### config.mk
export PLATFORM = ihp-sg13g2
export DESIGN_NAME = inst_fetch
export DESIGN_NICKNAME = d
export VERILOG_FILES = /design/src/rtl/fetch_pkg.sv /design/src/rtl/next_pc_sel.sv /design/src/rtl/inst_fetch.sv
export SDC_FILE = /design/constraint.sdc
export NUM_CORES = 1
export LEC_CHECK = 0
export ABC_AREA = 1
export BUFFER_PORTS_ARGS = -buffer_cell sg13g2_buf_2
export CAP_MARGIN = 25
export CORE_UTILIZATION = 48
export CTS_BUF_LIST = sg13g2_buf_16
export CTS_CLUSTER_DIAMETER = 40
export CTS_CLUSTER_SIZE = 7
export DETAILED_ROUTE_END_ITERATION = 16
export HOLD_SLACK_MARGIN = 0.05
export PLACE_DENSITY_LB_ADDON = 0.2
export SLEW_MARGIN = 40
export SYNTH_ARGS = -nofsm -noshare
export SYNTH_HDL_FRONTEND = slang
export SYNTH_SLANG_ARGS = --single-unit
### constraint.sdc
create_clock -name CLK -period 1.45 [get_ports CLK]
set_input_delay 0.145 -clock CLK [delete_from_list [all_inputs] [get_ports CLK]]
set_output_delay 0.145 -clock CLK [all_outputs]
set_load 0.1 [all_outputs]
### src/rtl/fetch_pkg.sv
// Shared types and defaults for the instruction-fetch stage.
// Optional link (call/return) support is enabled with INST_FETCH_LINK_EN.
package fetch_pkg;

  localparam int         PC_W_DEF       = 8;
  localparam logic [7:0] START_ADDR_DEF = 8'h00;

  // Control FSM of the fetch stage
  typedef enum logic [1:0] {
    IDLE   = 2'd0,
    RUN    = 2'd1,
    HALTED = 2'd2
  } fetch_state_t;

  // Which source feeds the PC register on the next edge
  typedef enum logic [2:0] {
    HOLD    = 3'd0,
    SEQ     = 3'd1,
    JUMP    = 3'd2,
    BRANCH  = 3'd3,
    CALL    = 3'd4,
    RET     = 3'd5,
    RESTART = 3'd6
  } pc_sel_t;

endpackage

### src/rtl/next_pc_sel.sv
// Next-PC priority mux with wrapping sequential and relative-branch adders.
// Call/return sources exist only when INST_FETCH_LINK_EN is defined.
module next_pc_sel
  import fetch_pkg::*;
#(
  parameter int              PC_W       = PC_W_DEF,
  parameter logic [PC_W-1:0] START_ADDR = PC_W'(START_ADDR_DEF)
) (
  input  logic            running,
  input  logic            start,
  input  logic            halt,
  input  logic            jumpEn,
  input  logic            branchEn,
`ifdef INST_FETCH_LINK_EN
  input  logic            callEn,
  input  logic            retEn,
  input  logic [PC_W-1:0] linkAddr,
  output logic [PC_W-1:0] pcPlusOne,
`endif
  input  logic [PC_W-1:0] pc,
  input  logic [PC_W-1:0] jumpTarget,
  input  logic [PC_W-1:0] branchOffset,
  output logic [PC_W-1:0] pcNext,
  output pc_sel_t         sel
);

  logic [PC_W-1:0] seqPc;
  logic [PC_W-1:0] branchPc;

  // Both adders are PC_W wide, so overflow simply wraps; adding the raw
  // offset bits is the same as adding its sign extension modulo 2^PC_W.
  assign seqPc    = pc + PC_W'(1);
  assign branchPc = pc + branchOffset;

`ifdef INST_FETCH_LINK_EN
  assign pcPlusOne = seqPc;
`endif

  // Priority decode: start beats everything; other controls only act in RUN
  always_comb begin
    sel = HOLD;
    if (start) begin
      sel = RESTART;
    end else if (running) begin
      if (halt)          sel = HOLD;
      else if (jumpEn)   sel = JUMP;
`ifdef INST_FETCH_LINK_EN
      else if (callEn)   sel = CALL;
      else if (retEn)    sel = RET;
`endif
      else if (branchEn) sel = BRANCH;
      else               sel = SEQ;
    end
  end

  // Steer the selected source onto the next PC
  always_comb begin
    pcNext = pc;
    case (sel)
      RESTART: pcNext = START_ADDR;
      SEQ:     pcNext = seqPc;
      JUMP:    pcNext = jumpTarget;
      BRANCH:  pcNext = branchPc;
`ifdef INST_FETCH_LINK_EN
      CALL:    pcNext = jumpTarget;
      RET:     pcNext = linkAddr;
`endif
      default: pcNext = pc;
    endcase
  end

endmodule

### src/rtl/inst_fetch.sv
// Program counter / instruction fetch stage with run/halt control FSM and
// a saturating retired-instruction counter.
// Define INST_FETCH_LINK_EN to add call_en/ret_en and a one-level link register.
module inst_fetch
  import fetch_pkg::*;
#(
  parameter int              PC_W       = PC_W_DEF,
  parameter logic [PC_W-1:0] START_ADDR = PC_W'(START_ADDR_DEF),
  parameter int              CNT_W      = 16
) (
  input  logic             CLK,
  input  logic             init,
  input  logic             start,
  input  logic             halt,
  input  logic             jump_en,
  input  logic             branch_en,
`ifdef INST_FETCH_LINK_EN
  input  logic             call_en,
  input  logic             ret_en,
`endif
  input  logic [PC_W-1:0]  JumpTarget,
  input  logic [PC_W-1:0]  BranchOffset,
  output logic [PC_W-1:0]  InstAddress,
  output logic             running,
  output logic             done,
  output logic [CNT_W-1:0] FetchCount
);

  fetch_state_t    stateReg, stateNext;
  logic [PC_W-1:0] pcReg;
  logic [PC_W-1:0] pcNext;
  logic [CNT_W-1:0] countReg;
  pc_sel_t         pcSel;
  logic            isRun;

  assign isRun = (stateReg == RUN);

`ifdef INST_FETCH_LINK_EN
  logic [PC_W-1:0] linkReg;
  logic [PC_W-1:0] pcPlusOne;
`endif

  next_pc_sel #(
    .PC_W       (PC_W),
    .START_ADDR (START_ADDR)
  ) u_next_pc_sel (
    .running      (isRun),
    .start        (start),
    .halt         (halt),
    .jumpEn       (jump_en),
    .branchEn     (branch_en),
`ifdef INST_FETCH_LINK_EN
    .callEn       (call_en),
    .retEn        (ret_en),
    .linkAddr     (linkReg),
    .pcPlusOne    (pcPlusOne),
`endif
    .pc           (pcReg),
    .jumpTarget   (JumpTarget),
    .branchOffset (BranchOffset),
    .pcNext       (pcNext),
    .sel          (pcSel)
  );

  // FSM state register
  always_ff @(posedge CLK) begin
    if (init) stateReg <= IDLE;
    else      stateReg <= stateNext;
  end

  // FSM transitions: start (re)enters RUN from any state, halt leaves RUN
  always_comb begin
    stateNext = stateReg;
    case (stateReg)
      IDLE:    if (start) stateNext = RUN;
      RUN: begin
        if (start)     stateNext = RUN;
        else if (halt) stateNext = HALTED;
      end
      HALTED:  if (start) stateNext = RUN;
      default: stateNext = IDLE;
    endcase
  end

  // PC register; the mux already holds it outside RUN
  always_ff @(posedge CLK) begin
    if (init) pcReg <= '0;
    else      pcReg <= pcNext;
  end

  // Retired count: cleared on (re)start, one per RUN cycle, sticks at all-ones
  always_ff @(posedge CLK) begin
    if (init)                             countReg <= '0;
    else if (pcSel == RESTART)            countReg <= '0;
    else if (isRun && (countReg != '1))   countReg <= countReg + CNT_W'(1);
  end

`ifdef INST_FETCH_LINK_EN
  // Single-level link: every call overwrites the return address
  always_ff @(posedge CLK) begin
    if (init)               linkReg <= '0;
    else if (pcSel == CALL) linkReg <= pcPlusOne;
  end
`endif

  assign InstAddress = pcReg;
  assign running     = isRun;
  assign done        = (stateReg == HALTED);
  assign FetchCount  = countReg;

endmodule

Word level (Yosys, flattened, before mapping) --
Index checks and enable logic that the tools add are counted. W data, S select, Z words.
Word-level totals: bits in registers 26, input bits 22, logic and storage cells 31
Operators by class: add/subtract/negate cells 3, eq/ne operators 9, multiplexer cells 10, reduce and logical (&&, ||, !) cells 6
Operator list (number):
- $pmux W8 S4 | 1
- $add A16 B1 Y16 const B | 1
- $ne A16 B16 Y1 const B | 1
- $mux W3 | 4
- $add A8 B1 Y8 const B | 1
- $add A8 B8 Y8 | 1
- $mux W2 | 4
- $eq A3 B2 Y1 const B | 2
- $pmux W2 S2 | 1
- $reduce_bool A4 Y1 | 1
- $reduce_or A2 Y1 | 2
- $eq A3 B1 Y1 const B | 1
- $eq A3 B3 Y1 const B | 1
- $ne A3 B3 Y1 const B | 1
- $eq A2 B1 Y1 const B | 1
- $eq A2 B2 Y1 const B | 1
- $logic_not A2 Y1 | 1
- $ne A2 B1 Y1 const B | 1
- $reduce_and A2 Y1 | 1
- $logic_and A1 B1 Y1 | 1

Depth between registers and ports, before layout --
Gate-level depths: netlist of the first run.
depth in word-level cells 7, gate-level depth with buffers 21

Cells and area by module --
Synthesis of the first run repeated with hierarchy kept, for this count alone.
Unflattened totals: cells, all modules 237, area, all modules 3236.6 µm²
By module, submodules not included:
- inst_fetch | times used 1, cells an instance 152, area an instance 2453.1 µm², sequential area each 1273.7 µm²
- next_pc_sel | times used 1, cells an instance 85, area an instance 783.5 µm², sequential area each 0.0 µm²

Least setup slack after synthesis of the first run --
No wires, ideal clock.
kind reg-to-reg, start point reg countReg[0], in the netlist FetchCount[0], end point reg countReg[7], in the netlist FetchCount[7], setup time 0.126 ns, arrival time 1.902 ns, setup slack -0.577 ns, stages on the path, launching flop included 20, buffers on the path 0, period minus slack after synthesis 2.027 ns, cell sequence dfrbpq_1 > nand2_1 > inv_1 > nand2_2 > nor2_2 > nand3_1 > inv_1 > nand3_1 > nor2b_2 > nand2_2 > nor2b_2 > nand2_2 > nor2b_2 > nand2_2 > o21ai_1 > nand2_2 > nand2_1 > nor2b_1 > nor2_1 > nor3_1
On the way: word-level cells in the longest chain between the ends 2, elaborated cells between the ends (all ways) 3, classes of those cells add/sub (1); eq/ne (1); reduce/logical (1)
Ends and longest elaborated chain:
- from (decl) | RTL line inst_fetch.sv:32 | logic [CNT_W-1:0] countReg;
- from (signal assigned) | RTL line inst_fetch.sv:95 | else if (isRun && (countReg != '1)) countReg <= countReg + CNT_W'(1);
- branches (longest 2 deep; another with $add A16 B1 Y16)
Several ways; the timed one is not identified. A chain may end at the register's enable or synchronous reset.

Final worst setup path of the first run --
start point reg countReg[1], in the netlist FetchCount[1], end point reg countReg[6], in the netlist FetchCount[6]
Same word-level chain as after synthesis.

==> impl_metrics.json, run 1 <==
{
  "outcome": "finished with violations",
  "violations": "setup timing",
  "slew_violations": 0,
  "setup_slack_ns": -0.474,
  "dieArea_um2": 12400,
  "synthToLayoutAreaGrowth_pct": 64.7,
  "n_tap_cell": 0,
  "detailedRoute.firstPassIterationCount": 4,
  "h-tree-depth": 2,
  "numPortBuffers": 47,
  "grt_pass1_vias": 1959,
  "min_period_over_period_pct": 133,
  "cp.required_ns": 1.44,
  "wl_per_cell_um": 22.7,
  "clk_pin_slew_worst_paths_ns": 0.02,
  "diodes": 0,
  "drtIter0Drc": 153,
  "p_leak_uw": 0.0917,
  "synthCells": 205,
  "netlist_area_um2": 2810,
  "worstSetupPathType": "reg2reg",
  "drv_cap": 0,
  "yosysSeqAreaShare_pct": 45.3,
  "rows": 19,
  "clock_latency_ns": 0.14,
  "tns_ns": -6.30,
  "peakVddDrop_uv": 4280,
  "synth.avg_cell_area_um2": 13.7,
  "ctsLongestPathBuffers": 2,
  "switching_share_pct": 19.5,
  "hold_class": "in2reg",
  "grt_max_degree": 9,
  "core_um2": 5450,
  "rsz0062_at_grt": "true",
  "period_minus_slack_ns": 1.92,
  "totalWireLength_mm": 8.79,
  "final_cell_area_um2": 4630,
  "start_util_pct": 51.6,
  "die_y_um": 112,
  "grt_overflow": 0,
  "power_density_nw_per_um2": 420,
  "dpl_cell_area_um2": 3760,
  "track_usage_pct": 8.92,
  "pin_count": 48,
  "die_width_um": 112,
  "ctsHoldBuffers": 0,
  "setup_viol": 20,
  "switchingPower_uw": 379,
  "dp_hpwl_mm": 4.78,
  "synth_seq_cells": 26,
  "crit_fanout": 8,
  "holdWs_ns": 0.169,
  "start_kind": "flop",
  "comb_power_share_pct": 11.1,
  "drive_above_1_share_pct": 32.8,
  "p_clk_share_pct": 37.3,
  "hold_viol": 0,
  "drv_fanout": 0,
  "vias_per_cell": 5.52,
  "vias": 2138,
  "fin_skew_ns": 0.00190,
  "pwr-share-seq_pct": 51.6,
  "drcViolationCount": 0,
  "cp.arrival_ns": 1.91,
  "ys_warn_count": 1,
  "gp_congestion": 0.477,
  "cts.sinks": 26,
  "synth.distinct_cells": 22,
  "worstMarginPinSlew_ns": 0.240,
  "cts_root_buf": "buf_16",
  "cts_buffers": 5,
  "end_kind": "flop",
  "p_int_uw": 1570,
  "relSlewSlack_pct": 90.4,
  "timing.fmax_mhz": 520,
  "fin_nets": 409,
  "ant_nets": 0,
  "cts_tree": "built",
  "grt_pass1_wl_mm": 12.4,
  "antenna_found_initial": 0
}
[through the flow]
step	utilization [%]	worst slack, ns	total power (uW)	cells
final	85.0	-0.474	1950	387
after global routing	85.0	-0.661	1990	387
after CTS	82.3	-0.196	1920	385
after detailed placement	69.1	-0.243	1190	321
after global placement	69.1	-0.169	1180	321
after floorplan	-	-0.502	1120	230
[timing repair]
action	in CTS	in global routing
pin swaps	9	13
resized for setup	8	30
setup endpoints to repair	17	23
setup buffers	57	23
[final cells by class]
type / count / area [um^2]
Timing Repair Buffer: 154 / 1270
Clock buffer: 5 / 227
Fill cell: 189 / 818
Tie cell: 26 / 189
Multi-Input combinational cell: 149 / 1500
Sequential cell: 26 / 1280
Clock inverter: 2 / 10.9
Inverter: 25 / 149
[placed cells by master, fill, tap and decap left out]
cell type	count
a21o_1	1
a21oi_1	26
a21oi_2	6
a221oi_1	2
buf_1	98
buf_16	5
buf_2	52
buf_4	1
buf_8	3
dfrbpq_1	21
dfrbpq_2	5
inv_1	22
inv_2	4
inv_4	1
nand2_1	7
nand2_2	25
nand2b_1	1
nand2b_2	1
nand3_1	11
nand3b_1	1
nor2_1	12
nor2_2	13
nor2b_1	8
nor2b_2	7
nor3_1	7
nor3_2	4
o21ai_1	16
tiehi	26
xor2_1	1
[critical path, cell delays in order (launching register included)]
cell,delay [ns]
dfrbpq_2,0.19
nand2_2,0.06
inv_2,0.04
nand2_2,0.06
nor2_2,0.08
nand3_1,0.11
inv_1,0.08
nand3_1,0.12
nor2b_2,0.09
nand2_2,0.06
nor2b_2,0.07
nand2_2,0.06
nor2b_2,0.07
nand2_2,0.06
o21ai_1,0.16
nand2_2,0.09
buf_8,0.10
buf_1,0.08
nand2_2,0.04
nor2b_2,0.04
nor3_1,0.12
[final timing paths]
path / from / end / slack (ns) / cells after the start
setup / recovery: FetchCount[1] / FetchCount[6] / -0.47 / 20
hold / removal: init / InstAddress[1] / 0.17 / 2
hold reg to reg: FetchCount[10] / FetchCount[10] / 0.32 / 2
setup reg to reg: FetchCount[1] / FetchCount[6] / -0.47 / 20
[synthesized netlist by cell type]
library cell / n / share of area [%]
a21o_1: 1 / 0.45
a21oi_1: 32 / 10
a221oi_1: 2 / 1.0
buf_1: 2 / 0.52
buf_4: 1 / 0.52
buf_8: 1 / 0.84
dfrbpq_1: 26 / 45
inv_1: 23 / 4.5
inv_2: 2 / 0.52
nand2_1: 20 / 5.2
nand2_2: 12 / 4.6
nand2b_1: 2 / 0.65
nand3_1: 11 / 3.6
nand3b_1: 1 / 0.45
nor2_1: 22 / 5.7
nor2_2: 3 / 1.2
nor2b_1: 12 / 3.9
nor2b_2: 3 / 1.4
nor3_1: 11 / 3.6
o21ai_1: 16 / 5.2
tiehi: 1 / 0.26
xor2_1: 1 / 0.52
[flip-flops by register name, summed over array words and instances (netlist names)]
name and cells:
InstAddress 8, FetchCount 16, stateReg 2
[logic make-up (layout without fill, tap and decap cells)]
group,after synthesis,after routing,share of synthesized area [%]
DFF,26,26,45.3
AOI/OAI and AO/OA,51,51,17.0
buffers and inverters,29,186,6.84
other,1,26,0.258
xor gates and xnor gates,1,1,0.516
and+or+nand+nor,97,97,30.1
[power groups by stage]
stage	clock network (uW)	registers (uW)	logic, uW
6_report	726	1000	216
5_1_grt	760	1000	230
4_1_cts	726	1000	194
3_5_place_dp	0	1010	176
3_3_place_gp	0	1010	174
2_1_floorplan	0	1060	69.0
[metal layers]
layer   routed length [um]  global-route usage (%)
Metal3                3390                    12.8
Metal2                4650                    24.3
Metal4                 701                       0
Metal5                  48                       0
No activity file was read; power rests on OpenSTA's default activity.
==> run 2, diff against run 1 <==
--- a/config.mk
+++ b/config.mk
@@ -15,6 +15,7 @@
 export DETAILED_ROUTE_END_ITERATION = 16
 export HOLD_SLACK_MARGIN = 0.05
 export PLACE_DENSITY_LB_ADDON = 0.2
+export REMOVE_ABC_BUFFERS = 1
 export SLEW_MARGIN = 40
 export SYNTH_ARGS = -nofsm -noshare
 export SYNTH_HDL_FRONTEND = slang
==> run 2 against run 1 <==
The run still ends with setup timing unresolved. Maximum frequency up 3.6%. Utilization down 3.0 points. Highest routed layer is now Metal4. Combinational power down 5%. Critical path depth down 1. Die area unchanged. Hold slack worse by 0.015 ns. Critical endpoint is now FetchCount[0]. Clock power about the same. Setup slack better by 0.066 ns.
==> impl_metrics.json, run 2 (same netlist as run 1, synthesis figures left out) <==
{
  "outcome": "finished with violations",
  "violations": "setup timing",
  "dp_hpwl_mm": 4.97,
  "ctsLongestPathBuffers": 2,
  "wl_per_cell_um": 21.4,
  "clk_pin_slew_worst_paths_ns": 0.02,
  "switching_share_pct": 19.2,
  "gp_congestion": 0.502,
  "diodes": 0,
  "fillCellCount": 234,
  "start_kind": "flop",
  "finalPower_uw": 1930,
  "comb_power_share_pct": 10.6,
  "track_usage_pct": 8.51,
  "relSlewSlack_pct": 87.9,
  "core_um2": 5450,
  "die_y_um": 112,
  "setup_slack_ns": -0.408,
  "p_clk_share_pct": 37.6,
  "drtIter0Drc": 147,
  "grt_max_degree": 9,
  "rsz0062_at_grt": "true",
  "switchingPower_uw": 371,
  "cts_root_buf": "buf_16",
  "grt_pass1_vias": 1845,
  "dr_wl_metal3_mm": 2.91,
  "hold_viol": 0,
  "die_width_um": 112,
  "vias": 1983,
  "antenna_found_initial": 0,
  "seq_area_um2": 1280,
  "worstMarginPinSlew_ns": 0.302,
  "setup_viol": 19,
  "pwr-share-seq_pct": 51.8,
  "crit_fanout": 7,
  "grt_overflow": 0,
  "drive_above_1_share_pct": 36.5,
  "largest_reg_flops": 16,
  "cts_buffers": 5,
  "ant_nets": 0,
  "pin_count": 48,
  "timing.fmax_mhz": 538,
  "min_period_over_period_pct": 128,
  "p_leak_uw": 0.0935,
  "dpl_cell_area_um2": 3710,
  "cp.required_ns": 1.47,
  "slew_violations": 0,
  "final_cell_area_um2": 4470,
  "totalWireLength_mm": 7.74,
  "final_common_cell": "buf_1",
  "cp.arrival_ns": 1.88,
  "final_cell_mix": "buf_1, buf_2, a21oi_1, tiehi",
  "vias_per_cell": 5.48,
  "grt_pass1_wl_mm": 11.4,
  "drcViolationCount": 0,
  "peakVddDrop_uv": 3660,
  "start_util_pct": 51.6,
  "detailedRoute.firstPassIterationCount": 4,
  "power_density_nw_per_um2": 433,
  "fin_skew_ns": 0.00182,
  "synthToLayoutAreaGrowth_pct": 58.9,
  "numPortBuffers": 47,
  "h-tree-depth": 2,
  "multi_input_area_um2": 1510,
  "n_tap_cell": 0,
  "end_kind": "flop",
  "fin_nets": 384,
  "worstRegToRegCells": 19,
  "rows": 19,
  "worstSetupPathType": "reg2reg",
  "wl_metal4_um": 606,
  "drt-metal2-wl_mm": 4.22,
  "dieArea_um2": 12400,
  "p_int_uw": 1560,
  "cts_tree": "built",
  "cts.sinks": 26,
  "period_minus_slack_ns": 1.86,
  "drv_cap": 0,
  "clock_latency_ns": 0.14,
  "min_path_cells": 2,
  "hold_class": "in2reg",
  "drv_fanout": 0
}
==> run 2: metal layers <==
metal / vias up / track usage (%) / share of wire, %
Metal3: 105 / 11.4 / 38
Metal2: 896 / 24.1 / 54
Metal4: 0 / 0.193 / 7.8
Metal5: - / 0 / 0
Metal1: 982 / - / -
==> run 2: what timing repair did <==
| action | 4_1_cts | 5_1_grt |
|---|---|---|
| setup endpoints to repair | 19 | 23 |
| hold buffers | 0 | 0 |
| setup buffers | 41 | 11 |
| resized for setup | 42 | 22 |
| pin swaps | 17 | 18 |
==> run 2: area by class of cell <==
type / instances / area share [%]
Multi-Input combinational cell: 149 / 33.9
Sequential cell: 26 / 28.6
Timing Repair Buffer: 129 / 24.5
Clock buffer: 5 / 5.08
Tie cell: 26 / 4.22
Inverter: 25 / 3.41
Clock inverter: 2 / 0.244
==> run 2: worst max-delay path: stages, from the launching register on <==
cell      delay (ns)
dfrbpq_2        0.19
nand2_2         0.05
inv_2           0.04
nand2_2         0.06
nor2_2          0.08
nand3_1         0.12
inv_2           0.05
nand3_1         0.11
nor2b_2         0.08
nand2_2         0.07
nor2b_2         0.08
nand2_2         0.07
nor2b_2         0.08
nand2_2         0.06
o21ai_1         0.15
nand2_2         0.10
buf_8           0.11
buf_8           0.08
o21ai_1         0.11
nor2b_1         0.05
==> run 2: worst paths after layout <==
| check | from | end | slack [ns] |
|---|---|---|---|
| worst min register to register | FetchCount[2] | FetchCount[2] | 0.31 |
| worst max-delay path | FetchCount[1] | FetchCount[0] | -0.41 |
| worst min-delay path | init | InstAddress[1] | 0.15 |
| worst max register to register | FetchCount[1] | FetchCount[0] | -0.41 |
==> run 2: stage by stage <==
stage | util (%) | TNS, ns | worst slack (ns) | hold slack (ns) | cells
6_report | 82.0 | -5.66 | -0.408 | 0.154 | 362
2_1_floorplan | - | -12.98 | -0.825 | 0.201 | 226
3_3_place_gp | 68.1 | -2.44 | -0.184 | 0.294 | 319
5_1_grt | 82.0 | -8.52 | -0.552 | 0.149 | 362
3_5_place_dp | 68.1 | -3.99 | -0.282 | 0.294 | 319
4_1_cts | 80.8 | -3.89 | -0.273 | 0.144 | 364
==> run 2: power by group through the flow <==
stage	clock network (uW)	logic [uW]	registers [uW]
3_3_place_gp	0	174	1010
2_1_floorplan	0	64.6	1050
3_5_place_dp	0	176	1010
4_1_cts	732	194	1000
6_report	727	205	1000
5_1_grt	764	220	1000
==> run 3, diff against run 2 <==
--- a/config.mk
+++ b/config.mk
@@ -6,17 +6,18 @@
 export NUM_CORES = 1
 export LEC_CHECK = 0
 export ABC_AREA = 1
+export ABC_CLOCK_PERIOD_IN_PS = 1450
 export BUFFER_PORTS_ARGS = -buffer_cell sg13g2_buf_2
 export CAP_MARGIN = 25
-export CORE_UTILIZATION = 48
+export CORE_UTILIZATION = 49
 export CTS_BUF_LIST = sg13g2_buf_16
 export CTS_CLUSTER_DIAMETER = 40
 export CTS_CLUSTER_SIZE = 7
 export DETAILED_ROUTE_END_ITERATION = 16
 export HOLD_SLACK_MARGIN = 0.05
 export PLACE_DENSITY_LB_ADDON = 0.2
-export REMOVE_ABC_BUFFERS = 1
 export SLEW_MARGIN = 40
 export SYNTH_ARGS = -nofsm -noshare
 export SYNTH_HDL_FRONTEND = slang
+export SYNTH_HIERARCHICAL = 1
 export SYNTH_SLANG_ARGS = --single-unit
==> run 3 against run 2 <==
The flow still finishes with violations (setup timing). Final area is 6.3% higher. Power is 3.9% higher. Wire length is 1.7% lower. Sequential share of layout area is 1.5 points lower. Count of clock-buffer cells in the layout stayed put. Critical path depth is 1 lower. Global-route usage is 0.88 points lower. Maximum frequency is 7.1% higher. Clock skew hardly changed. Via count is 0.35% higher. Critical path type unchanged. Critical endpoint is now InstAddress[6]. Highest routed layer unchanged.
==> impl_metrics.json, run 3 <==
{
  "crit_slowest_cell": "dfrbpq_2",
  "grt_overflow": 0,
  "clk_pin_slew_worst_paths_ns": 0.02,
  "diodes": 0,
  "yosysMostFrequentCell": "nand2_1",
  "setup_viol": 19,
  "p_clk_share_pct": 36.2,
  "comb_power_share_pct": 13.2,
  "yosysSeqAreaShare_pct": 39.4,
  "switching_share_pct": 20.3,
  "end_kind": "flop",
  "dp_hpwl_mm": 5.29,
  "reg2reg_slack_ns": -0.29,
  "final_common_cell": "buf_1",
  "antenna_found_initial": 0,
  "worstPathBufferInverterCount": 2,
  "power_density_nw_per_um2": 423,
  "slew_violations": 0,
  "drive_above_1_share_pct": 30.0,
  "final_cell_area_um2": 4750,
  "synthToLayoutAreaGrowth_pct": 46.7,
  "drv_cap": 0,
  "h-tree-depth": 2,
  "relSlewSlack_pct": 91.2,
  "period_minus_slack_ns": 1.74,
  "drtIter0Drc": 94,
  "track_usage_pct": 7.63,
  "hold_start": "init",
  "rr_startpoint": "stateReg[0]",
  "rows": 21,
  "vias": 1990,
  "start_kind": "flop",
  "synth_seq_cells": 26,
  "worstRegToRegCells": 18,
  "vias_per_cell": 5.06,
  "grt_pass1_vias": 2007,
  "min_period_over_period_pct": 120,
  "ys_warn_count": 4,
  "synth_common_cells": "nand2_1, dfrbpq_1, nand3_1",
  "crit_path_frequent_cell": "nand2_2",
  "crit_fanout": 3,
  "detailedRoute.firstPassIterationCount": 4,
  "timing.fmax_mhz": 576,
  "ctsLongestPathBuffers": 2,
  "cp.arrival_ns": 1.75,
  "worstSetupPathType": "reg2reg",
  "synth_top_cell_by_area": "dfrbpq_1",
  "synth.avg_cell_area_um2": 13.7,
  "switchingPower_uw": 409,
  "pwr-share-seq_pct": 50.6,
  "dpl_cell_area_um2": 4220,
  "r2r_end": "InstAddress[6]",
  "outcome": "finished with violations",
  "setup_slack_ns": -0.285,
  "cts_root_buf": "buf_16",
  "final_cell_mix": "buf_1, buf_2, nand2_1, tiehi, nand3_1",
  "pin_count": 48,
  "drv_fanout": 0,
  "fin_skew_ns": 0.00167,
  "min_path_cells": 2,
  "grt_pass1_wl_mm": 11.9,
  "n_tap_cell": 0,
  "synth.area.top_cells": "dfrbpq_1, nand2_1, nand3_1",
  "cts.sinks": 26,
  "synth_top_area_share_pct": 39.4,
  "die_width_um": 116,
  "synth_ff_type": "dfrbpq_1",
  "netlist_area_um2": 3240,
  "crit_chain": "nor2b_2 -> inv_2 -> nor3_2 -> nand3_1 -> inv_2 -> nand3_1 -> nor2b_2 -> nand2_2 -> nand2_2 -> nand2_2 -> nand2_2 -> nand2_2 -> nand2_2 -> nand2_2 -> nand2_1 -> xor2_1 -> o21ai_1 -> nor2b_1",
  "clock_latency_ns": 0.14,
  "core_um2": 6400,
  "totalWireLength_mm": 7.61,
  "p_leak_uw": 0.135,
  "largest_reg_flops": 16,
  "numPortBuffers": 47,
  "violations": "setup timing",
  "grt_max_degree": 9,
  "finalPower_uw": 2010,
  "worstMarginPinSlew_ns": 0.220,
  "synth.distinct_cells": 28,
  "synthCells": 237,
  "die_y_um": 116,
  "rsz0062_at_grt": "true",
  "ctsHoldBuffers": 0,
  "holdWs_ns": 0.164,
  "p_int_uw": 1600,
  "drcViolationCount": 0,
  "fin_nets": 414,
  "pre_cts_slack_ns": -0.195,
  "peakVddDrop_uv": 6030,
  "start_util_pct": 50.6,
  "ant_nets": 0,
  "cts_tree": "built",
  "cts_buffers": 5,
  "cp.required_ns": 1.46,
  "path_delay_family": "simple AND/OR/NAND/NOR gates",
  "hold_viol": 0,
  "dieArea_um2": 13500,
  "hold_class": "in2reg",
  "hold_end": "stateReg[1]",
  "gp_congestion": 0.520,
  "wl_per_cell_um": 19.4,
  "max_stage_delay_ns": 0.18
}
[run 3: cell count changes after synthesis, moves of 4 or more]
cell and delta:
nand3_1 +15, nor3_2 +4, a21oi_1 -19, o21ai_1 -6
nor3_1 -9, nor2_2 +6, nand2_1 +18, inv_1 -6
xnor2_1 +11, a22oi_1 +8, nor2b_1 +4
[run 3: worst max path at each step]
stage / from / to / slack [ns] / cells after the start
after detailed placement: stateReg[0] / InstAddress[7] / -0.19 / 19
after global routing: stateReg[0] / InstAddress[6] / -0.46 / 18
after global placement: stateReg[0] / InstAddress[7] / -0.13 / 20
after CTS: stateReg[0] / InstAddress[6] / -0.19 / 18
final: stateReg[0] / InstAddress[6] / -0.29 / 18
after floorplan: FetchCount[1] / FetchCount[9] / -0.37 / 12
[run 3: power by group through the flow]
stage | Sequential [uW] | Combinational (uW) | Clock, uW
floorplan | 1090 | 110 | 0
global placement | 1020 | 247 | 0
global route | 1020 | 286 | 761
finish | 1020 | 266 | 727
detailed placement | 1020 | 252 | 0
CTS | 1020 | 258 | 736
[run 3: layout make-up]
type / count / area, um^2
multi-input cells: 179 / 1750
fillers: 309 / 1650
flip-flops and latches: 26 / 1290
repair buffers: 132 / 1140
clock buffers: 5 / 227
tie cells: 26 / 189
inverters: 22 / 143
clock inverters: 3 / 16.3
[run 3: routing by layer]
metal   up-vias  global-route usage (%)  wire length [um]
Metal5        -                       0                 0
Metal4        0                   0.175               290
Metal3       59                    10.8              3030
Metal2      853                    20.9              4290
Metal1     1078                       -                 -
[run 3: metrics by stage]
stage / std cells / util (%) / setup TNS (ns)
floorplan: 262 / - / -6.43
global placement: 358 / 65.9 / -1.13
detailed placement: 358 / 65.9 / -1.53
CTS: 390 / 73.0 / -1.68
global route: 393 / 74.2 / -5.28
finish: 393 / 74.2 / -3.14
[run 3: kinds of logic after synthesis]
| group | Yosys count | synth area share (%) |
|---|---|---|
| xor+xnor | 13 | 5.83 |
| flops | 26 | 39.4 |
| other cells | 1 | 0.224 |
| simple gates | 133 | 36.6 |
| compound gates | 33 | 9.97 |
| buf+inv | 31 | 8.07 |
[run 3: timing repair]
item                                    in CTS  in global routing
setup buffers                               24                 11
endpoints found under the setup margin      18                 22
pin swaps                                    8                 10
gates resized for setup                      7                 16
